**src/rtl/ps2_scancode_rx.sv**
```systemverilog
// PS/2 keyboard scancode receiver: synchronizes and filters the pins, deframes
// 11-bit device frames and folds E0/F0 prefixes into flags on the decoded code.
module ps2_scancode_rx #(
  parameter int clk_mhz    = 25,
  parameter int timeout_us = 200,
  parameter int filter_len = 8
) (
  input  logic       clk,
  input  logic       reset,
  input  logic       ps2clk,
  input  logic       ps2data,
  output logic [7:0] code,
  output logic       code_valid,
  output logic       is_break,
  output logic       is_extended,
  output logic       frame_err,
  output logic       busy
);

  localparam int CW       = $clog2(filter_len + 1);
  localparam int TO_LIMIT = clk_mhz * timeout_us;
  localparam int TW       = $clog2(TO_LIMIT + 1);

  localparam logic [1:0] IDLE   = 2'd0;
  localparam logic [1:0] DATA   = 2'd1;
  localparam logic [1:0] PARITY = 2'd2;
  localparam logic [1:0] STOP   = 2'd3;

  logic [1:0]            clk_sync_reg;
  logic [1:0]            data_sync_reg;
  logic [filter_len-1:0] data_dly_reg;
  logic [CW-1:0]         filt_cnt_reg;
  logic                  filt_reg;
  logic                  filt_prev_reg;
  logic                  fall;
  logic                  data_s;

  logic [1:0]  state_reg, state_next;
  logic [2:0]  idx_reg;
  logic [7:0]  shift_reg;
  logic        par_acc_reg;
  logic        par_ok_reg;
  logic        ext_reg;
  logic        brk_reg;
  logic [TW-1:0] to_cnt_reg;
  logic        timed_out;

  logic [7:0]  code_reg;
  logic        code_valid_reg;
  logic        is_break_reg;
  logic        is_extended_reg;
  logic        frame_err_reg;
  logic        busy_reg;

  always_ff @(posedge clk) begin
    if (reset) begin
      clk_sync_reg  <= 2'b11;
      data_sync_reg <= 2'b11;
    end else begin
      clk_sync_reg  <= {clk_sync_reg[0], ps2clk};
      data_sync_reg <= {data_sync_reg[0], ps2data};
    end
  end

  // Data is delayed by as many cycles as the clock filter needs to switch,
  // so the sampled bit corresponds to the device's falling edge.
  generate
    for (genvar gi = 0; gi < filter_len; gi++) begin : g_data_dly
      always_ff @(posedge clk) begin
        if (reset) begin
          data_dly_reg[gi] <= 1'b1;
        end else if (gi == 0) begin
          data_dly_reg[gi] <= data_sync_reg[1];
        end else begin
          data_dly_reg[gi] <= data_dly_reg[(gi == 0) ? 0 : gi - 1];
        end
      end
    end
  endgenerate

  assign data_s = data_dly_reg[filter_len-1];

  always_ff @(posedge clk) begin
    if (reset) begin
      filt_reg      <= 1'b1;
      filt_prev_reg <= 1'b1;
      filt_cnt_reg  <= '0;
    end else begin
      filt_prev_reg <= filt_reg;
      if (clk_sync_reg[1] == filt_reg) begin
        filt_cnt_reg <= '0;
      end else if (filt_cnt_reg == CW'(filter_len - 1)) begin
        filt_reg     <= clk_sync_reg[1];
        filt_cnt_reg <= '0;
      end else begin
        filt_cnt_reg <= filt_cnt_reg + 1'b1;
      end
    end
  end

  assign fall      = filt_prev_reg & ~filt_reg;
  assign timed_out = (state_reg != IDLE) && (to_cnt_reg == TW'(TO_LIMIT));

  always_comb begin
    state_next = state_reg;
    if (fall) begin
      case (state_reg)
        IDLE:    if (!data_s) state_next = DATA;
        DATA:    if (idx_reg == 3'd7) state_next = PARITY;
        PARITY:  state_next = STOP;
        STOP:    state_next = IDLE;
        default: state_next = IDLE;
      endcase
    end else if (timed_out) begin
      state_next = IDLE;
    end
  end

  always_ff @(posedge clk) begin
    if (reset) begin
      state_reg       <= IDLE;
      idx_reg         <= 3'd0;
      shift_reg       <= 8'h00;
      par_acc_reg     <= 1'b0;
      par_ok_reg      <= 1'b0;
      ext_reg         <= 1'b0;
      brk_reg         <= 1'b0;
      to_cnt_reg      <= '0;
      code_reg        <= 8'h00;
      code_valid_reg  <= 1'b0;
      is_break_reg    <= 1'b0;
      is_extended_reg <= 1'b0;
      frame_err_reg   <= 1'b0;
      busy_reg        <= 1'b0;
    end else begin
      state_reg      <= state_next;
      busy_reg       <= (state_next != IDLE);
      code_valid_reg <= 1'b0;
      frame_err_reg  <= 1'b0;

      if (state_reg == IDLE || fall) begin
        to_cnt_reg <= '0;
      end else if (!timed_out) begin
        to_cnt_reg <= to_cnt_reg + 1'b1;
      end

      if (fall) begin
        case (state_reg)
          IDLE: begin
            idx_reg     <= 3'd0;
            par_acc_reg <= 1'b0;
          end
          DATA: begin
            shift_reg   <= {data_s, shift_reg[7:1]};
            par_acc_reg <= par_acc_reg ^ data_s;
            if (idx_reg != 3'd7) idx_reg <= idx_reg + 1'b1;
          end
          PARITY: par_ok_reg <= par_acc_reg ^ data_s;
          STOP: begin
            if (data_s && par_ok_reg) begin
              if (shift_reg == 8'hE0) begin
                ext_reg <= 1'b1;
              end else if (shift_reg == 8'hF0) begin
                brk_reg <= 1'b1;
              end else begin
                code_reg        <= shift_reg;
                code_valid_reg  <= 1'b1;
                is_break_reg    <= brk_reg;
                is_extended_reg <= ext_reg;
                ext_reg         <= 1'b0;
                brk_reg         <= 1'b0;
              end
            end else begin
              frame_err_reg <= 1'b1;
              ext_reg       <= 1'b0;
              brk_reg       <= 1'b0;
            end
          end
          default: ;
        endcase
      end
    end
  end

  assign code        = code_reg;
  assign code_valid  = code_valid_reg;
  assign is_break    = is_break_reg;
  assign is_extended = is_extended_reg;
  assign frame_err   = frame_err_reg;
  assign busy        = busy_reg;

endmodule

```
**config.mk**
```make
export PLATFORM = asap7
export DESIGN_NAME = ps2_scancode_rx
export DESIGN_NICKNAME = d
export VERILOG_FILES = /design/src/rtl/ps2_scancode_rx.sv
export SDC_FILE = /design/constraint.sdc
export NUM_CORES = 1
export LEC_CHECK = 0
export BUFFER_PORTS_ARGS = -buffer_cell BUFx3_ASAP7_75t_R
export CAP_MARGIN = 20
export CORE_ASPECT_RATIO = 2
export CORE_MARGIN = 1.2
export CORE_UTILIZATION = 40
export CORNER = TC
export CTS_BUF_LIST = BUFx2_ASAP7_75t_R
export CTS_CLUSTER_SIZE = 30
export DETAILED_ROUTE_END_ITERATION = 10
export GPL_TIMING_DRIVEN = 0
export SYNTH_ARGS = -nofsm -noshare
export SYNTH_HDL_FRONTEND = slang
export SYNTH_SLANG_ARGS = --single-unit
export TNS_END_PERCENT = 100
```
**constraint.sdc**
```tcl
# times in ps, capacitances in fF
create_clock -name clk -period 460 [get_ports clk]
set_input_delay 115 -clock clk [delete_from_list [all_inputs] [get_ports clk]]
set_output_delay 115 -clock clk [all_outputs]
set_load 2 [all_outputs]
```
**asap7_excerpts/config.mk**
```make
# Some lines of asap7/config.mk
# A value set with ?= is a default, which the design's own settings replace.
export DONT_USE_CELLS          = *x1p*_ASAP7* *xp*_ASAP7*
export DONT_USE_CELLS          += SDF* ICG*
export PLACE_DENSITY ?= 0.60
export MIN_ROUTING_LAYER       ?= M2
export MIN_CLK_ROUTING_LAYER   ?= M4
export MAX_ROUTING_LAYER       ?= M7
```
**asap7_excerpts/tech.lef**
```lef
# Some lines of asap7/lef/asap7_tech_1x_201209.lef
LAYER M2
  TYPE ROUTING ;
  DIRECTION HORIZONTAL ;
  WIDTH 0.018 ;
  PITCH 0.045 0.036 ;
END M2
LAYER M3
  TYPE ROUTING ;
  DIRECTION VERTICAL ;
  PITCH 0.036 ;
  WIDTH 0.018 ;
END M3
LAYER M4
  TYPE ROUTING ;
  DIRECTION HORIZONTAL ;
  PITCH 0.048 ;
  WIDTH 0.024 ;
END M4
LAYER M5
  TYPE ROUTING ;
  DIRECTION VERTICAL ;
  PITCH 0.048 ;
  WIDTH 0.024 ;
END M5
LAYER M6
  TYPE ROUTING ;
  DIRECTION HORIZONTAL ;
  PITCH 0.064 ;
  WIDTH 0.032 ;
END M6
LAYER M7
  TYPE ROUTING ;
  DIRECTION VERTICAL ;
  PITCH 0.064 ;
  WIDTH 0.032 ;
  TYPE ROUTING ;
  DIRECTION VERTICAL ;
END M7
# Some lines of asap7/lef/asap7sc7p5t_28_R_1x_220121a.lef
SITE asap7sc7p5t
  CLASS CORE ;
  SIZE 0.054 BY 0.270 ;
END asap7sc7p5t
```
**asap7_excerpts/setRC.tcl**
```tcl
# Some lines of asap7/setRC.tcl
# kohm/um and fF/um, for estimates until the routed wires are extracted.
set_layer_rc -layer M2 -resistance 4.62311E-02 -capacitance 1.84542E-01
set_layer_rc -layer M3 -resistance 3.63251E-02 -capacitance 1.53955E-01
set_layer_rc -layer M4 -resistance 2.03083E-02 -capacitance 1.89434E-01
set_layer_rc -layer M5 -resistance 1.93005E-02 -capacitance 1.71593E-01
set_layer_rc -layer M6 -resistance 1.18619E-02 -capacitance 1.76146E-01
set_layer_rc -layer M7 -resistance 1.25311E-02 -capacitance 1.47030E-01
set_wire_rc -signal -resistance 3.23151E-02 -capacitance 1.73323E-01
set_wire_rc -clock -resistance 5.13971E-02 -capacitance 1.44549E-01
```
**asap7_excerpts/cells.lib**
```liberty
/* Parts of the Liberty data used for synthesis and timing (excerpt, values as in the source). It
   holds, for a selection of cell families, the type with the most instances after synthesis of run
   1. Some cells of the worst setup path after layout of run 1 are included. Delay tables are given
   for some arcs of that path, cut to the rows and columns near its slews and loads. Of an arc's
   conditions, only those that set its delay on the path are kept. Units and nominal conditions, the
   same in each file, are given once. Other cells, attributes and tables are omitted. */
/* asap7/lib/NLDM/asap7sc7p5t_INVBUF_RVT_TT_nldm_220122.lib.gz */
library (asap7sc7p5t_INVBUF_RVT_TT_nldm_211120) {
  delay_model : table_lookup;
  capacitive_load_unit (1,ff);
  leakage_power_unit : "1pW";
  time_unit : "1ps";
  voltage_unit : "1V";
  input_threshold_pct_fall : 50;
  input_threshold_pct_rise : 50;
  nom_temperature : 25;
  nom_voltage : 0.7;
  output_threshold_pct_fall : 50;
  output_threshold_pct_rise : 50;
  slew_lower_threshold_pct_fall : 10;
  slew_lower_threshold_pct_rise : 10;
  slew_upper_threshold_pct_fall : 90;
  slew_upper_threshold_pct_rise : 90;
  operating_conditions (PVT_0P7V_25C) {
    process : 1;
    temperature : 25;
    voltage : 0.7;
  }
  lu_table_template (delay_template_7x7_x1) {
    variable_1 : input_net_transition;
    variable_2 : total_output_net_capacitance;
  }
  cell (BUFx3_ASAP7_75t_R) {
    area : 0.08748;
    pin (Y) {
      direction : output;
      function : "A";
      timing () {
        related_pin : "A";
        timing_sense : positive_unate;
        timing_type : combinational;
        cell_fall (delay_template_7x7_x1) {
          index_1 ("5, 10, 20, 40");
          index_2 ("5.76, 11.52");
          values ( \
            "22.6254, 29.2754", \
            "24.3236, 30.9962", \
            "27.9728, 34.4761", \
            "34.4179, 41.1153" \
          );
        }
      }
    }
    pin (A) {
      direction : input;
      capacitance : 0.62959;
    }
  }
  cell (INVx1_ASAP7_75t_R) {
    area : 0.04374;
    leakage_power () {
      value : 51.1588;
    }
    pin (Y) {
      direction : output;
      function : "!A";
    }
    pin (A) {
      direction : input;
      capacitance : 0.619928;
    }
  }
}
/* asap7/lib/NLDM/asap7sc7p5t_OA_RVT_TT_nldm_211120.lib.gz */
library (asap7sc7p5t_OA_RVT_TT_nldm_211120) {
  cell (OA21x2_ASAP7_75t_R) {
    area : 0.10206;
    leakage_power () {
      value : 177.822;
    }
    pin (Y) {
      direction : output;
      function : "(A1 * B) + (A2 * B)";
    }
    pin (A1) {
      direction : input;
      capacitance : 0.554684;
    }
    pin (A2) {
      direction : input;
      capacitance : 0.584891;
    }
    pin (B) {
      direction : input;
      capacitance : 0.572654;
    }
  }
}
/* asap7/lib/NLDM/asap7sc7p5t_SEQ_RVT_TT_nldm_220123.lib */
library (asap7sc7p5t_SEQ_RVT_TT_nldm_220123) {
  lu_table_template (delay_template_7x7) {
    variable_1 : input_net_transition;
    variable_2 : total_output_net_capacitance;
  }
  cell (DFFHQNx1_ASAP7_75t_R) {
    area : 0.2916;
    leakage_power () {
      value : 229.737;
    }
    pin (QN) {
      direction : output;
      function : "IQN";
      timing () {
        related_pin : "CLK";
        timing_sense : non_unate;
        timing_type : rising_edge;
        cell_fall (delay_template_7x7) {
          index_1 ("20, 40");
          index_2 ("2.88, 5.76");
          values ( \
            "63.9543, 76.3841", \
            "69.5821, 82.014" \
          );
        }
      }
    }
    pin (CLK) {
      direction : input;
      capacitance : 0.474736;
    }
    pin (D) {
      direction : input;
      capacitance : 0.558822;
    }
    ff (IQN,IQNN) {
      clocked_on : "CLK";
      next_state : "!D";
    }
  }
}
/* asap7/lib/NLDM/asap7sc7p5t_SIMPLE_RVT_TT_nldm_211120.lib.gz */
library (asap7sc7p5t_SIMPLE_RVT_TT_nldm_211120) {
  lu_table_template (delay_template_7x7_x1) {
    variable_1 : input_net_transition;
    variable_2 : total_output_net_capacitance;
  }
  cell (AND2x4_ASAP7_75t_R) {
    area : 0.1458;
    pin (Y) {
      direction : output;
      function : "(A * B)";
      timing () {
        related_pin : "B";
        timing_sense : positive_unate;
        timing_type : combinational;
        cell_rise (delay_template_7x7_x1) {
          index_1 ("5, 10, 20");
          index_2 ("2.88, 5.76");
          values ( \
            "18.6756, 22.2682", \
            "20.1789, 23.7591", \
            "23.3771, 26.9482" \
          );
        }
      }
    }
    pin (A) {
      direction : input;
      capacitance : 1.02282;
    }
    pin (B) {
      direction : input;
      capacitance : 0.986417;
    }
  }
  cell (AND3x1_ASAP7_75t_R) {
    area : 0.08748;
    leakage_power () {
      value : 100.76;
    }
    pin (Y) {
      direction : output;
      function : "(A * B * C)";
    }
    pin (A) {
      direction : input;
      capacitance : 0.589755;
    }
    pin (B) {
      direction : input;
      capacitance : 0.553015;
    }
    pin (C) {
      direction : input;
      capacitance : 0.55229;
    }
  }
  cell (NAND2x1_ASAP7_75t_R) {
    area : 0.08748;
    leakage_power () {
      value : 91.2355;
    }
    pin (Y) {
      direction : output;
      function : "(!A) + (!B)";
    }
    pin (A) {
      direction : input;
      capacitance : 0.990183;
    }
    pin (B) {
      direction : input;
      capacitance : 0.990331;
    }
  }
  cell (OR4x1_ASAP7_75t_R) {
    area : 0.10206;
    pin (Y) {
      direction : output;
      function : "(A) + (B) + (C) + (D)";
      timing () {
        related_pin : "D";
        timing_sense : positive_unate;
        timing_type : combinational;
        cell_fall (delay_template_7x7_x1) {
          index_1 ("5, 10, 20");
          index_2 ("1.44, 2.88, 5.76");
          values ( \
            "40.7448, 47.3437, 58.3922", \
            "41.7428, 48.3407, 59.393", \
            "43.6281, 50.2253, 61.2706" \
          );
        }
      }
    }
    pin (A) {
      direction : input;
      capacitance : 0.596175;
    }
    pin (B) {
      direction : input;
      capacitance : 0.551855;
    }
    pin (C) {
      direction : input;
      capacitance : 0.547777;
    }
    pin (D) {
      direction : input;
      capacitance : 0.567232;
    }
  }
  cell (OR5x1_ASAP7_75t_R) {
    area : 0.11664;
    pin (Y) {
      direction : output;
      function : "(A) + (B) + (C) + (D) + (E)";
      timing () {
        related_pin : "A";
        timing_sense : positive_unate;
        timing_type : combinational;
        cell_fall (delay_template_7x7_x1) {
          index_1 ("40, 80");
          index_2 ("0.72, 1.44");
          values ( \
            "45.0645, 49.4377", \
            "54.0777, 58.7202" \
          );
        }
      }
    }
    pin (A) {
      direction : input;
      capacitance : 0.516661;
    }
    pin (B) {
      direction : input;
      capacitance : 0.469667;
    }
    pin (C) {
      direction : input;
      capacitance : 0.468006;
    }
    pin (D) {
      direction : input;
      capacitance : 0.468636;
    }
    pin (E) {
      direction : input;
      capacitance : 0.505944;
    }
  }
  cell (XOR2x2_ASAP7_75t_R) {
    area : 0.16038;
    pin (Y) {
      direction : output;
      function : "(A * !B) + (!A * B)";
      timing () {
        related_pin : "B";
        timing_sense : negative_unate;
        timing_type : combinational;
        when : "A";
        cell_rise (delay_template_7x7_x1) {
          index_1 ("20, 40");
          index_2 ("1.44, 2.88");
          values ( \
            "37.7394, 41.5295", \
            "43.6157, 47.4716" \
          );
        }
      }
    }
    pin (A) {
      direction : input;
      capacitance : 0.920837;
    }
    pin (B) {
      direction : input;
      capacitance : 0.972031;
    }
  }
}
```
# Yosys cells after proc, flatten, opt, wreduce, memory -nomap -nowiden
# Index checks and enable logic that the tools add are counted.
# totals
ff_bits	61
inputBits	4
output_inout_bits	13
wordCells	87
# classes
add_sub_neg	3
n_eq_ne	13
muxes	16
bitwise	9
n_reduce_logical	19
# op_table
operator	count
== test 8 bit, second input constant	2
adder 13 x 1 -> 13 bit, second input constant	1
== test 13 bit, second input constant	1
AND reduction 3 bit	3
2-to-1 mux 1 bit	8
2-to-1 mux 2 bit	4
one-hot mux 2 bit (4 select lines)	1
AND reduction 2 bit	4
NOT 1 bit	7
inequality test 3 bit, second input constant	2
one-hot mux 3 bit (2 select lines)	1
nonzero test 2 bit	3
OR reduction 3 bit	2
AND reduction 5 bit	1
OR reduction 5 bit	1
adder 4 x 1 -> 4 bit, second input constant	1
== test 2 bit, second input constant	2
== test 4 x 3 -> 1 bit, second input constant	1
inequality test 2 bit, second input constant	2
adder 3 x 1 -> 3 bit, second input constant	1
== test 3 bit, second input constant	1
2-to-1 mux 3 bit	1
== test 2 x 1 -> 1 bit, second input constant	1
logical AND 1 bit	2
other kinds (7)	7

# Logic depth before layout (Yosys ltp)
# Gate-level depths: netlist of run 1.
# depth
ltp_word	5
depth_mapped	6
mapped_depth_nobuf	4

# Worst setup path after synthesis of run 1
# No wires, ideal clock.
# synth_path
kind	input port to flip-flop
startpoint	input reset
endpoint	register to_cnt_reg[12]
setup_ps	20.2
t_arrival_ps	255.9
t_required_ps	439.8
path_slack_ps	183.9
stages	5
path_buffers	2
path_cell_list	BUFx2 INVx1 AND3x1 BUFx2 AND3x2
# synth_via
elab_chain_len	1
# synth_lines
item	line	source
from (decl)	9	input logic reset,
OR reduction 2 bit (no source line)	n/a	
to (signal assigned)	144	to_cnt_reg <= to_cnt_reg + 1'b1;
to (decl)	45	logic [TW-1:0] to_cnt_reg;
# Every way passes these cells.
# A chain may end at the register's enable or synchronous reset.

# Worst setup path in the final report of run 1
# layout_path
startpoint	register to_cnt_reg[0]
endpoint	register to_cnt_reg[11]
# layout_via
elab_chain_len	2
word_cells_on_any_way	3
# layout_lines
item
parallel branches: the longest is 2 deep, another holds adder 13 x 1 -> 13 bit
# Parallel ways; which one is timed is not known.

# The excerpt's cells in the synthesized netlist of run 1
# synth_cells_by_type
lib_cell	count	total_area_um2
DFFHQNx1	61	17.788
INVx1	35	1.531
NAND2x1	28	2.449
AND3x1	22	1.925
OA21x2	17	1.735
OR4x1	6	0.612
BUFx3	6	0.525
XOR2x2	3	0.481
OR5x1	2	0.233
AND2x4	1	0.146
types not in the excerpt (20)	83	9.273
total	264	36.698

# Cell delays on the worst setup path of the routed design of run 1
# Extracted parasitics: loads include the wires, and delays are computed at the effective capacitance, not at the whole load.
# layout_launch
kind	flip-flop to flip-flop
launch_clk_at_ps	61.5
# layout_path_arcs
lib_cell	pins	edge_in_out	wire_delay_in_ps	in_slew_ps	fanout	output_load_fF	cell_delay_ps
DFFHQNx1	CLK to QN	rise to fall	0.0	29.2	6	4.99	75.3
OR5x1	A to Y	fall to fall	0.8	51.0	1	0.65	47.1
BUFx3	A to Y	fall to fall	0.0	15.5	7	5.87	25.8
OR4x1	D to Y	fall to fall	1.4	19.3	4	3.49	52.2
XOR2x2	B to Y	fall to rise	0.5	34.3	1	1.03	40.8
AND2x4	B to Y	rise to rise	0.1	11.2	1	0.60	17.7
# layout_capture
t_arrival_ps	323.1
t_required_ps	510.2
path_slack_ps	187.1

==> flow_metrics.tcl, run 1 <==
set metrics [dict create \
    clk_pin_slew_worst_paths_ps 29 \
    vias 2186 \
    final_layout_size_suffix_gt1_frac 0.314 \
    core_um2 88.6 \
    postCtsSetupRepairBufs 0 \
    hold_viol 0 \
    post_drt_wl_per_cell_um 1.49 \
    fmax_mhz 3660 \
    h-tree-depth 3 \
    avgSynthCellArea_um2 0.139 \
    die_area_um2 146 \
    yosysWarnings 1 \
    dominantRegCellSynth "DFFHQNx1" \
    dieHeight_um 15.9 \
    synth-async-reset-ratio 0 \
    netlist.area_leader.share 0.485 \
    drtAntennaViolNets 0 \
    drt-pass1-iter-count 3 \
    dieWidth_um 9.17 \
    ios 17 \
    worstMarginPinSlew_ps 63.1 \
    leakage_nw 37.9 \
    crit_slowest_cell "DFFHQNx1" \
    syn_to_final_growth_pct 14.0 \
    hpwlAfterDp_um 434 \
    grt_pass1_vias 2213 \
    slew_headroom 0.803 \
    grt_overflow 0 \
    total_power_mw 0.238 \
    ctsRootBufferMaster "BUFx2" \
    grt_usage 0.0544 \
    syn-num-nets 268 \
    p_comb_frac 0.022 \
    powerDensity_nw_per_um2 5700 \
    routed_via_density 5.59 \
    syn_inst 264 \
    final_common_cell "DFFHQNx1" \
    route.detailed.drc 0 \
    cpPeakStageDelay_ps 75 \
    period_share 0.593 \
    start_kind "register" \
    grt_max_degree 11 \
    path_max_fanout 7 \
    drt_first_iter_violations 37 \
    worst_setup_path_end_kind "register" \
    path_delay_family "simple AND/OR/NAND/NOR gates" \
    diodes 0 \
    largest_reg_flops 13 \
    cp-startpoint "to_cnt_reg[0]" \
    p_int_mw 0.182 \
    switching_share 0.236 \
    path_class "register to register" \
    arrival_ps 323 \
    ctsResizeCount 0 \
    ys_types 30 \
    clkPwrFrac 0.321 \
    final-max-slew-violation-count 0 \
    synthTopCellsByArea "DFFHQNx1 48%, NAND2x1 6.7%, AND3x1 5.2%, OA21x2 4.7%, AOI211x1 4.3%" \
    rows 49 \
    clock-sinks 61 \
    hp-class "register to register" \
    drv_cap 0 \
    path_cells "OR5x1, BUFx3, OR4x1, XOR2x2, AND2x4" \
    start_util 0.414 \
    p_seq_frac 0.657 \
    cts_hold_buf 0 \
    most-common-layout-cells "61 x DFFHQNx1, 35 x INVx1, 28 x NAND2x1" \
    path_buf_inv 1 \
    yosysSeqAreaShare 0.485 \
    finalCriticalPeriod_ps 273 \
    worstPathRequired_ps 510 \
    routed_wl_um 583 \
    p_switching_mw 0.0563 \
    status "complete, no violations" \
    clk_latency_ps 62 \
    fin_setup_tns_ps 0 \
    ys_ff_latch 61 \
    globalplace.congestion 0.513 \
    setup_viol 0 \
    port_buffers 15 \
    grt_pass1_wl_um 995 \
    cts_tree "done" \
    synth_top_cell_by_area "DFFHQNx1" \
    grt_setup_unrepaired "no" \
    hold_start "data_dly_reg[0]" \
    r2r-start "to_cnt_reg[0]" \
    fin_nets 294 \
    vdd_drop_max_uv 1070 \
    ctsLongestPathBuffers 2 \
    fin_worst_skew_ps 5.41 \
    cts_made_buffers 9 \
    syn_area_um2 36.7 \
]
synth_stat cells (all sizes together) (2+ instances only):
cell	instances
XNOR2	3
OA21	17
AO21	6
AND2	6
OR4	6
OR5	2
BUF	14
AND5	3
INV	36
OA211	11
XOR2	3
OR3	9
AND3	23
AOI211	9
OR2	6
NAND2	28
OAI21	8
DFFHQN	61
NOR2	7
kinds of logic (layout without fill, tap and decap cells):
| logic type | after synthesis | in the layout | share of synthesized area |
|---|---|---|---|
| and+or+nand+nor | 92 | 92 | 0.235 |
| DFF | 61 | 61 | 0.485 |
| buffers and inverters | 50 | 79 | 0.0735 |
| AOI/OAI and AO/OA | 55 | 55 | 0.181 |
| xor gates and xnor gates | 6 | 6 | 0.0262 |
routing by layer:
layer / wire length, um / global-route usage / share of wire
M3: 320 / 0.120 / 0.55
M2: 217 / 0.0963 / 0.37
M4: 21 / 0.0183 / 0.036
M7: 0 / 0 / 0
M5: 24 / 0.0299 / 0.041
M6: 0 / 0 / 0
worst paths after layout:
check,endpoint,cells past startpoint,slack [ps]
max,to_cnt_reg[11],5,187
max reg2reg,to_cnt_reg[11],5,187
min reg2reg,data_dly_reg[1],1,43
min,data_dly_reg[1],1,43
metrics by stage:
stage	area [um^2]	hold WS [ps]	utilization	std cells	setup WS, ps
final	41.8	42.6	0.472	391	187
after global placement	40.9	44.4	0.461	377	159
after CTS	41.8	43.3	0.472	391	185
after global routing	41.8	44.1	0.472	391	180
after detailed placement	40.9	45.0	0.461	377	160
after floorplan	36.7	43.7	-	264	184
power groups by stage:
stage | sequential, mW | combinational, mW | clock (mW)
6_report | 0.157 | 0.00522 | 0.0765
4_1_cts | 0.157 | 0.00535 | 0.0781
3_5_place_dp | 0.164 | 0.00531 | 0
3_3_place_gp | 0.164 | 0.00530 | 0
2_1_floorplan | 0.163 | 0.00418 | 0
5_1_grt | 0.157 | 0.00555 | 0.0838
layout make-up:
class / instances / area, um^2
Multi-Input combinational cell: 153 / 16.2
Clock inverter: 4 / 0.233
Fill cell: 489 / 46.8
Sequential cell: 61 / 17.8
Buffer: 14 / 1.11
Tap cell: 98 / 2.86
Inverter: 36 / 1.59
Timing Repair Buffer: 15 / 1.31
Clock buffer: 10 / 0.729
(Power assumes the default switching activity.)
==> run 2, diff against run 1 <==
Clock period 460 ps to 260 ps, I/O delays scaled along.
==> run 2 against run 1 <==
Effect of this change: sequential cell count unchanged; cell count increased by 1.5%; fmax increased by 7.0%; global-route usage increased by 0.077 points; clock skew about the same; routed wire length increased by 1.4%; combinational power increased by 76%; critical path type unchanged; highest routed layer unchanged.
==> flow_metrics.tcl, run 2 (synthesized netlist as in run 1, its figures left out) <==
set metrics [dict create \
    status "complete, no violations" \
    grt_overflow 0 \
    post_drt_wl_per_cell_um 1.49 \
    reg2reg_slack_ps 5 \
    p_switching_mw 0.0993 \
    p_comb_frac 0.022 \
    setup_viol 0 \
    cts_made_buffers 9 \
    powerDensity_nw_per_um2 9950 \
    grt_pass1_wl_um 1010 \
    core_um2 88.6 \
    clk_latency_ps 62 \
    vias 2190 \
    hold_viol 0 \
    most-common-layout-cells "60 x DFFHQNx1, 35 x INVx1, 28 x NAND2x1" \
    worstMarginPinSlew_ps 60.1 \
    die_area_um2 146 \
    fin_worst_skew_ps 5.37 \
    slew_headroom 0.812 \
    start_util 0.414 \
    reg2reg_depth 5 \
    cp-startpoint "to_cnt_reg[3]" \
    vdd_drop_max_uv 1900 \
    worstPathRequired_ps 310 \
    grt_usage 0.0552 \
    drv_cap 0 \
    globalplace.congestion 0.513 \
    grt_setup_unrepaired "no" \
    layout_setup_ws_ps 5.00 \
    critical_path.endpoint "to_cnt_reg[11]" \
    hpwlAfterDp_um 434 \
    leakage_nw 39.2 \
    grt_max_degree 11 \
    r2r-end "to_cnt_reg[11]" \
    final_common_cell "DFFHQNx1" \
    arrival_ps 305 \
    grt_pass1_vias 2230 \
    h-tree-depth 3 \
    clkPwrFrac 0.320 \
    hp-class "primary input to register" \
    finalCriticalPeriod_ps 255 \
    ios 17 \
    path_max_fanout 7 \
    switching_share 0.236 \
    fmax_mhz 3920 \
    p_int_mw 0.322 \
    clk_pin_slew_worst_paths_ps 29 \
    ctsLongestPathBuffers 2 \
    diodes 0 \
    final_layout_size_suffix_gt1_frac 0.331 \
    m4_length_um 21 \
    fin_util 0.478 \
    p_seq_frac 0.658 \
    ctsRootBufferMaster "BUFx2" \
    dp.cells 377 \
    routed_wl_um 591 \
    r2r-start "to_cnt_reg[3]" \
    routed_via_density 5.52 \
    period_share 0.981 \
    port_buffers 15 \
    cts_hold_buf 0 \
    stdcell_count 397 \
    wl_m3_um 328 \
    drt_first_iter_violations 51 \
    cts_tree "done" \
    largest_reg_flops 13 \
    worst_setup_path_end_kind "register" \
    post-place-ws_ps -9.63 \
    rows 49 \
    fin_nets 300 \
    drtAntennaViolNets 0 \
    final-max-slew-violation-count 0 \
    dieHeight_um 15.9 \
    start_kind "register" \
    route.detailed.drc 0 \
    drt-m2-wl_um 217 \
    path_class "register to register" \
    drt-pass1-iter-count 3 \
    clock-sinks 61 \
    syn_to_final_growth_pct 15.5 \
    dieWidth_um 9.17 \
]
[run 2: final cells by class]
type	count	area [um^2]
fill	491	46.2
sequential	61	17.8
multi-input combinational	153	16.2
tap	98	2.86
timing repair buffer	21	1.84
inverter	36	1.59
buffer	14	1.11
clock buffer	10	0.729
clock inverter	4	0.233
[run 2: timing repair]
| action | 4_1_cts | 5_1_grt |
|---|---|---|
| endpoints found under the setup margin | 1 | 12 |
| setup buffers | 5 | 1 |
| pin swaps | 0 | 2 |
| resized for setup | 0 | 1 |
[run 2: worst max-delay path, cell delays in order, from the launching register on]
cell and delay, ps:
DFFHQNx1 59, OR5x1 48, BUFx3 26, OR4x1 51
XOR2x2 40, AND2x4 18
[run 2: stage by stage]
step                total power, mW  instance area (um^2)  setup TNS (ps)  hold slack (ps)
detailed placement            0.299                  40.9           -10.8             45.0
global placement              0.299                  40.9           -9.18             44.4
global route                  0.435                  42.4               0             13.1
finish                        0.421                  42.4               0             20.4
floorplan                     0.297                  36.7               0             43.7
CTS                           0.425                  42.3               0             17.3
[run 2: power groups by stage]
stage | Sequential, mW | Clock, mW | Combinational [mW]
2_1_floorplan | 0.289 | 0 | 0.00737
3_3_place_gp | 0.289 | 0 | 0.00936
3_5_place_dp | 0.289 | 0 | 0.00938
4_1_cts | 0.277 | 0.138 | 0.00944
5_1_grt | 0.277 | 0.148 | 0.00981
6_report | 0.277 | 0.135 | 0.00920
[run 2: worst min path at each step]
stage                          from                to  slack (ps)  cells past startpoint
floorplan           data_dly_reg[6]            data_s          44                      1
global placement    data_dly_reg[6]            data_s          44                      1
detailed placement  data_dly_reg[6]            data_s          45                      1
CTS                         ps2data  data_sync_reg[0]          17                      2
global route                ps2data  data_sync_reg[0]          13                      2
finish                      ps2data  data_sync_reg[0]          20                      2
[run 2: layer usage]
layer,global-route usage,share of wire
M2,0.0972,0.37
M3,0.123,0.55
M4,0.0183,0.036
M5,0.0299,0.041
M6,0,0
M7,0,0
==> run 3, diff against run 2 <==
Clock period 260 ps to 240 ps, I/O delays scaled along.
==> run 3 against run 2 <==
Effect of this change: the flow now finishes with violations (setup timing); sequential share of layout area down 1.9 points; routed wire length up 3.0%; sequential cell count unchanged; critical path type unchanged; largest cell class unchanged; largest power group unchanged.
==> flow_metrics.tcl, run 3 (synthesized netlist as in run 1, its figures left out) <==
set metrics [dict create \
    drt-pass1-iter-count 3 \
    layout_setup_ws_ps -10.8 \
    grt_pass1_wl_um 1010 \
    syn_to_final_growth_pct 20.8 \
    grt_overflow 0 \
    drt-m2-wl_um 228 \
    setup_viol 3 \
    diodes 0 \
    path_class "register to register" \
    grt_usage 0.0553 \
    crit_slowest_cell "DFFHQNx1" \
    cpPeakStageDelay_ps 57 \
    total_power_mw 0.456 \
    hpwlAfterDp_um 422 \
    fmax_mhz 3990 \
    hold_viol 0 \
    path_max_fanout 4 \
    routed_wl_um 609 \
    p_seq_frac 0.658 \
    core_um2 88.6 \
    finalInstanceArea_um2 44.3 \
    wl_m3_um 331 \
    grt_pass1_vias 2262 \
    p_comb_frac 0.022 \
    rows 49 \
    hold_ws_ps 15.4 \
    path_cells "OR5x1, BUFx3, OR4x1, XOR2x2, AND2x4" \
    clock-sinks 61 \
    r2r-start "to_cnt_reg[4]" \
    ctsRootBufferMaster "BUFx2" \
    drv_cap 0 \
    cp-startpoint "to_cnt_reg[4]" \
    final_common_cell "DFFHQNx1" \
    worstPathRequired_ps 288 \
    critical_path.endpoint "to_cnt_reg[11]" \
    drtAntennaViolNets 0 \
    dieWidth_um 9.17 \
    drt_first_iter_violations 36 \
    r2r-end "to_cnt_reg[11]" \
    worst_setup_path_end_kind "register" \
    clk_pin_slew_worst_paths_ps 29 \
    fin_worst_skew_ps 5.64 \
    vias 2314 \
    arrival_ps 299 \
    cts_made_buffers 9 \
    largest_reg_flops 13 \
    grt_max_degree 11 \
    port_buffers 15 \
    most-common-layout-cells "60 x DFFHQNx1, 38 x BUFx3, 33 x INVx1" \
    final_layout_size_suffix_gt1_frac 0.371 \
    hp-class "primary input to register" \
    route.detailed.drc 0 \
    vdd_drop_max_uv 2050 \
    fin_nets 316 \
    h-tree-depth 3 \
    period_share 1.05 \
    dpl_cell_area_um2 40.9 \
    p_switching_mw 0.107 \
    dieHeight_um 15.9 \
    powerDensity_nw_per_um2 10300 \
    routed_via_density 5.60 \
    status "finished with violations" \
    die_area_um2 146 \
    slew_headroom 0.812 \
    p_int_mw 0.349 \
    fillers 457 \
    reg2reg_depth 5 \
    globalplace.congestion 0.523 \
    leakage_nw 44.5 \
    whs_path_depth 2 \
    ctsLongestPathBuffers 2 \
    start_util 0.414 \
    reg2reg_slack_ps -11 \
    switching_share 0.235 \
    start_kind "register" \
    worstMarginPinSlew_ps 60.0 \
    final-max-slew-violation-count 0 \
    finalCriticalPeriod_ps 251 \
    grt_setup_unrepaired "yes" \
    post_drt_wl_per_cell_um 1.47 \
    m4_length_um 25 \
    ios 17 \
    cts_tree "done" \
    violations "setup timing" \
    clkPwrFrac 0.320 \
    clk_latency_ps 61 \
]
## run 3: layer usage
layer,global-route usage,part of all wire
M6,0,0
M3,0.122,0.54
M2,0.0997,0.37
M7,0,0
M4,0.0131,0.041
M5,0.0331,0.038
## run 3: layout make-up
| cell class | instances | area (um^2) | share of cell area |
|---|---|---|---|
| Buffer | 14 | 1.49 | 0.0335 |
| Clock buffer | 10 | 0.729 | 0.0164 |
| Clock inverter | 4 | 0.233 | 0.00526 |
| Inverter | 36 | 1.66 | 0.0375 |
| Multi-Input combinational cell | 153 | 16.3 | 0.367 |
| Sequential cell | 61 | 17.8 | 0.402 |
| Tap cell | 98 | 2.86 | 0.0645 |
| Timing Repair Buffer | 37 | 3.30 | 0.0743 |
## run 3: critical path, delay by kind of cell, from the launching register on
kind                   cells  cell delay [ps]
buffers and inverters      1               23
XOR/XNOR                   1               42
AND/OR/NAND/NOR            3              116
flip-flops                 1               57
## run 3: repair_timing
item,4_1_cts,5_1_grt
cloned,0,3
pin swaps,3,10
setup endpoints to repair,17,21
setup buffers,10,10
hold buffers,0,0
gates resized for setup,10,11
endpoints found under the hold margin,0,0
## run 3: how the worst min path moves through the flow
stage                          from               end  slack (ps)
detailed placement  data_dly_reg[6]            data_s          44
global route                ps2data  data_sync_reg[0]           7
CTS                          ps2clk   clk_sync_reg[0]          13
floorplan           data_dly_reg[6]            data_s          44
global placement    data_dly_reg[6]            data_s          44
finish                       ps2clk   clk_sync_reg[0]          15
## run 3: power by group through the flow
stage / Combinational, mW / Sequential [mW] / Clock (mW)
2_1_floorplan: 0.00798 / 0.313 / 0
3_3_place_gp: 0.0101 / 0.313 / 0
3_5_place_dp: 0.0102 / 0.313 / 0
4_1_cts: 0.0102 / 0.300 / 0.149
5_1_grt: 0.0108 / 0.300 / 0.162
6_report: 0.0100 / 0.300 / 0.146
## run 3: metrics by stage
| stage | setup slack, ps | TNS, ps | instances | util |
|---|---|---|---|---|
| after global routing | -17.0 | -62.1 | 413 | 0.500 |
| after CTS | -10.2 | -14.1 | 401 | 0.486 |
| after detailed placement | -27.0 | -284 | 377 | 0.461 |
| after floorplan | -13.4 | -23.1 | 264 | - |
| after global placement | -26.0 | -263 | 377 | 0.461 |
| final | -10.8 | -12.3 | 413 | 0.500 |
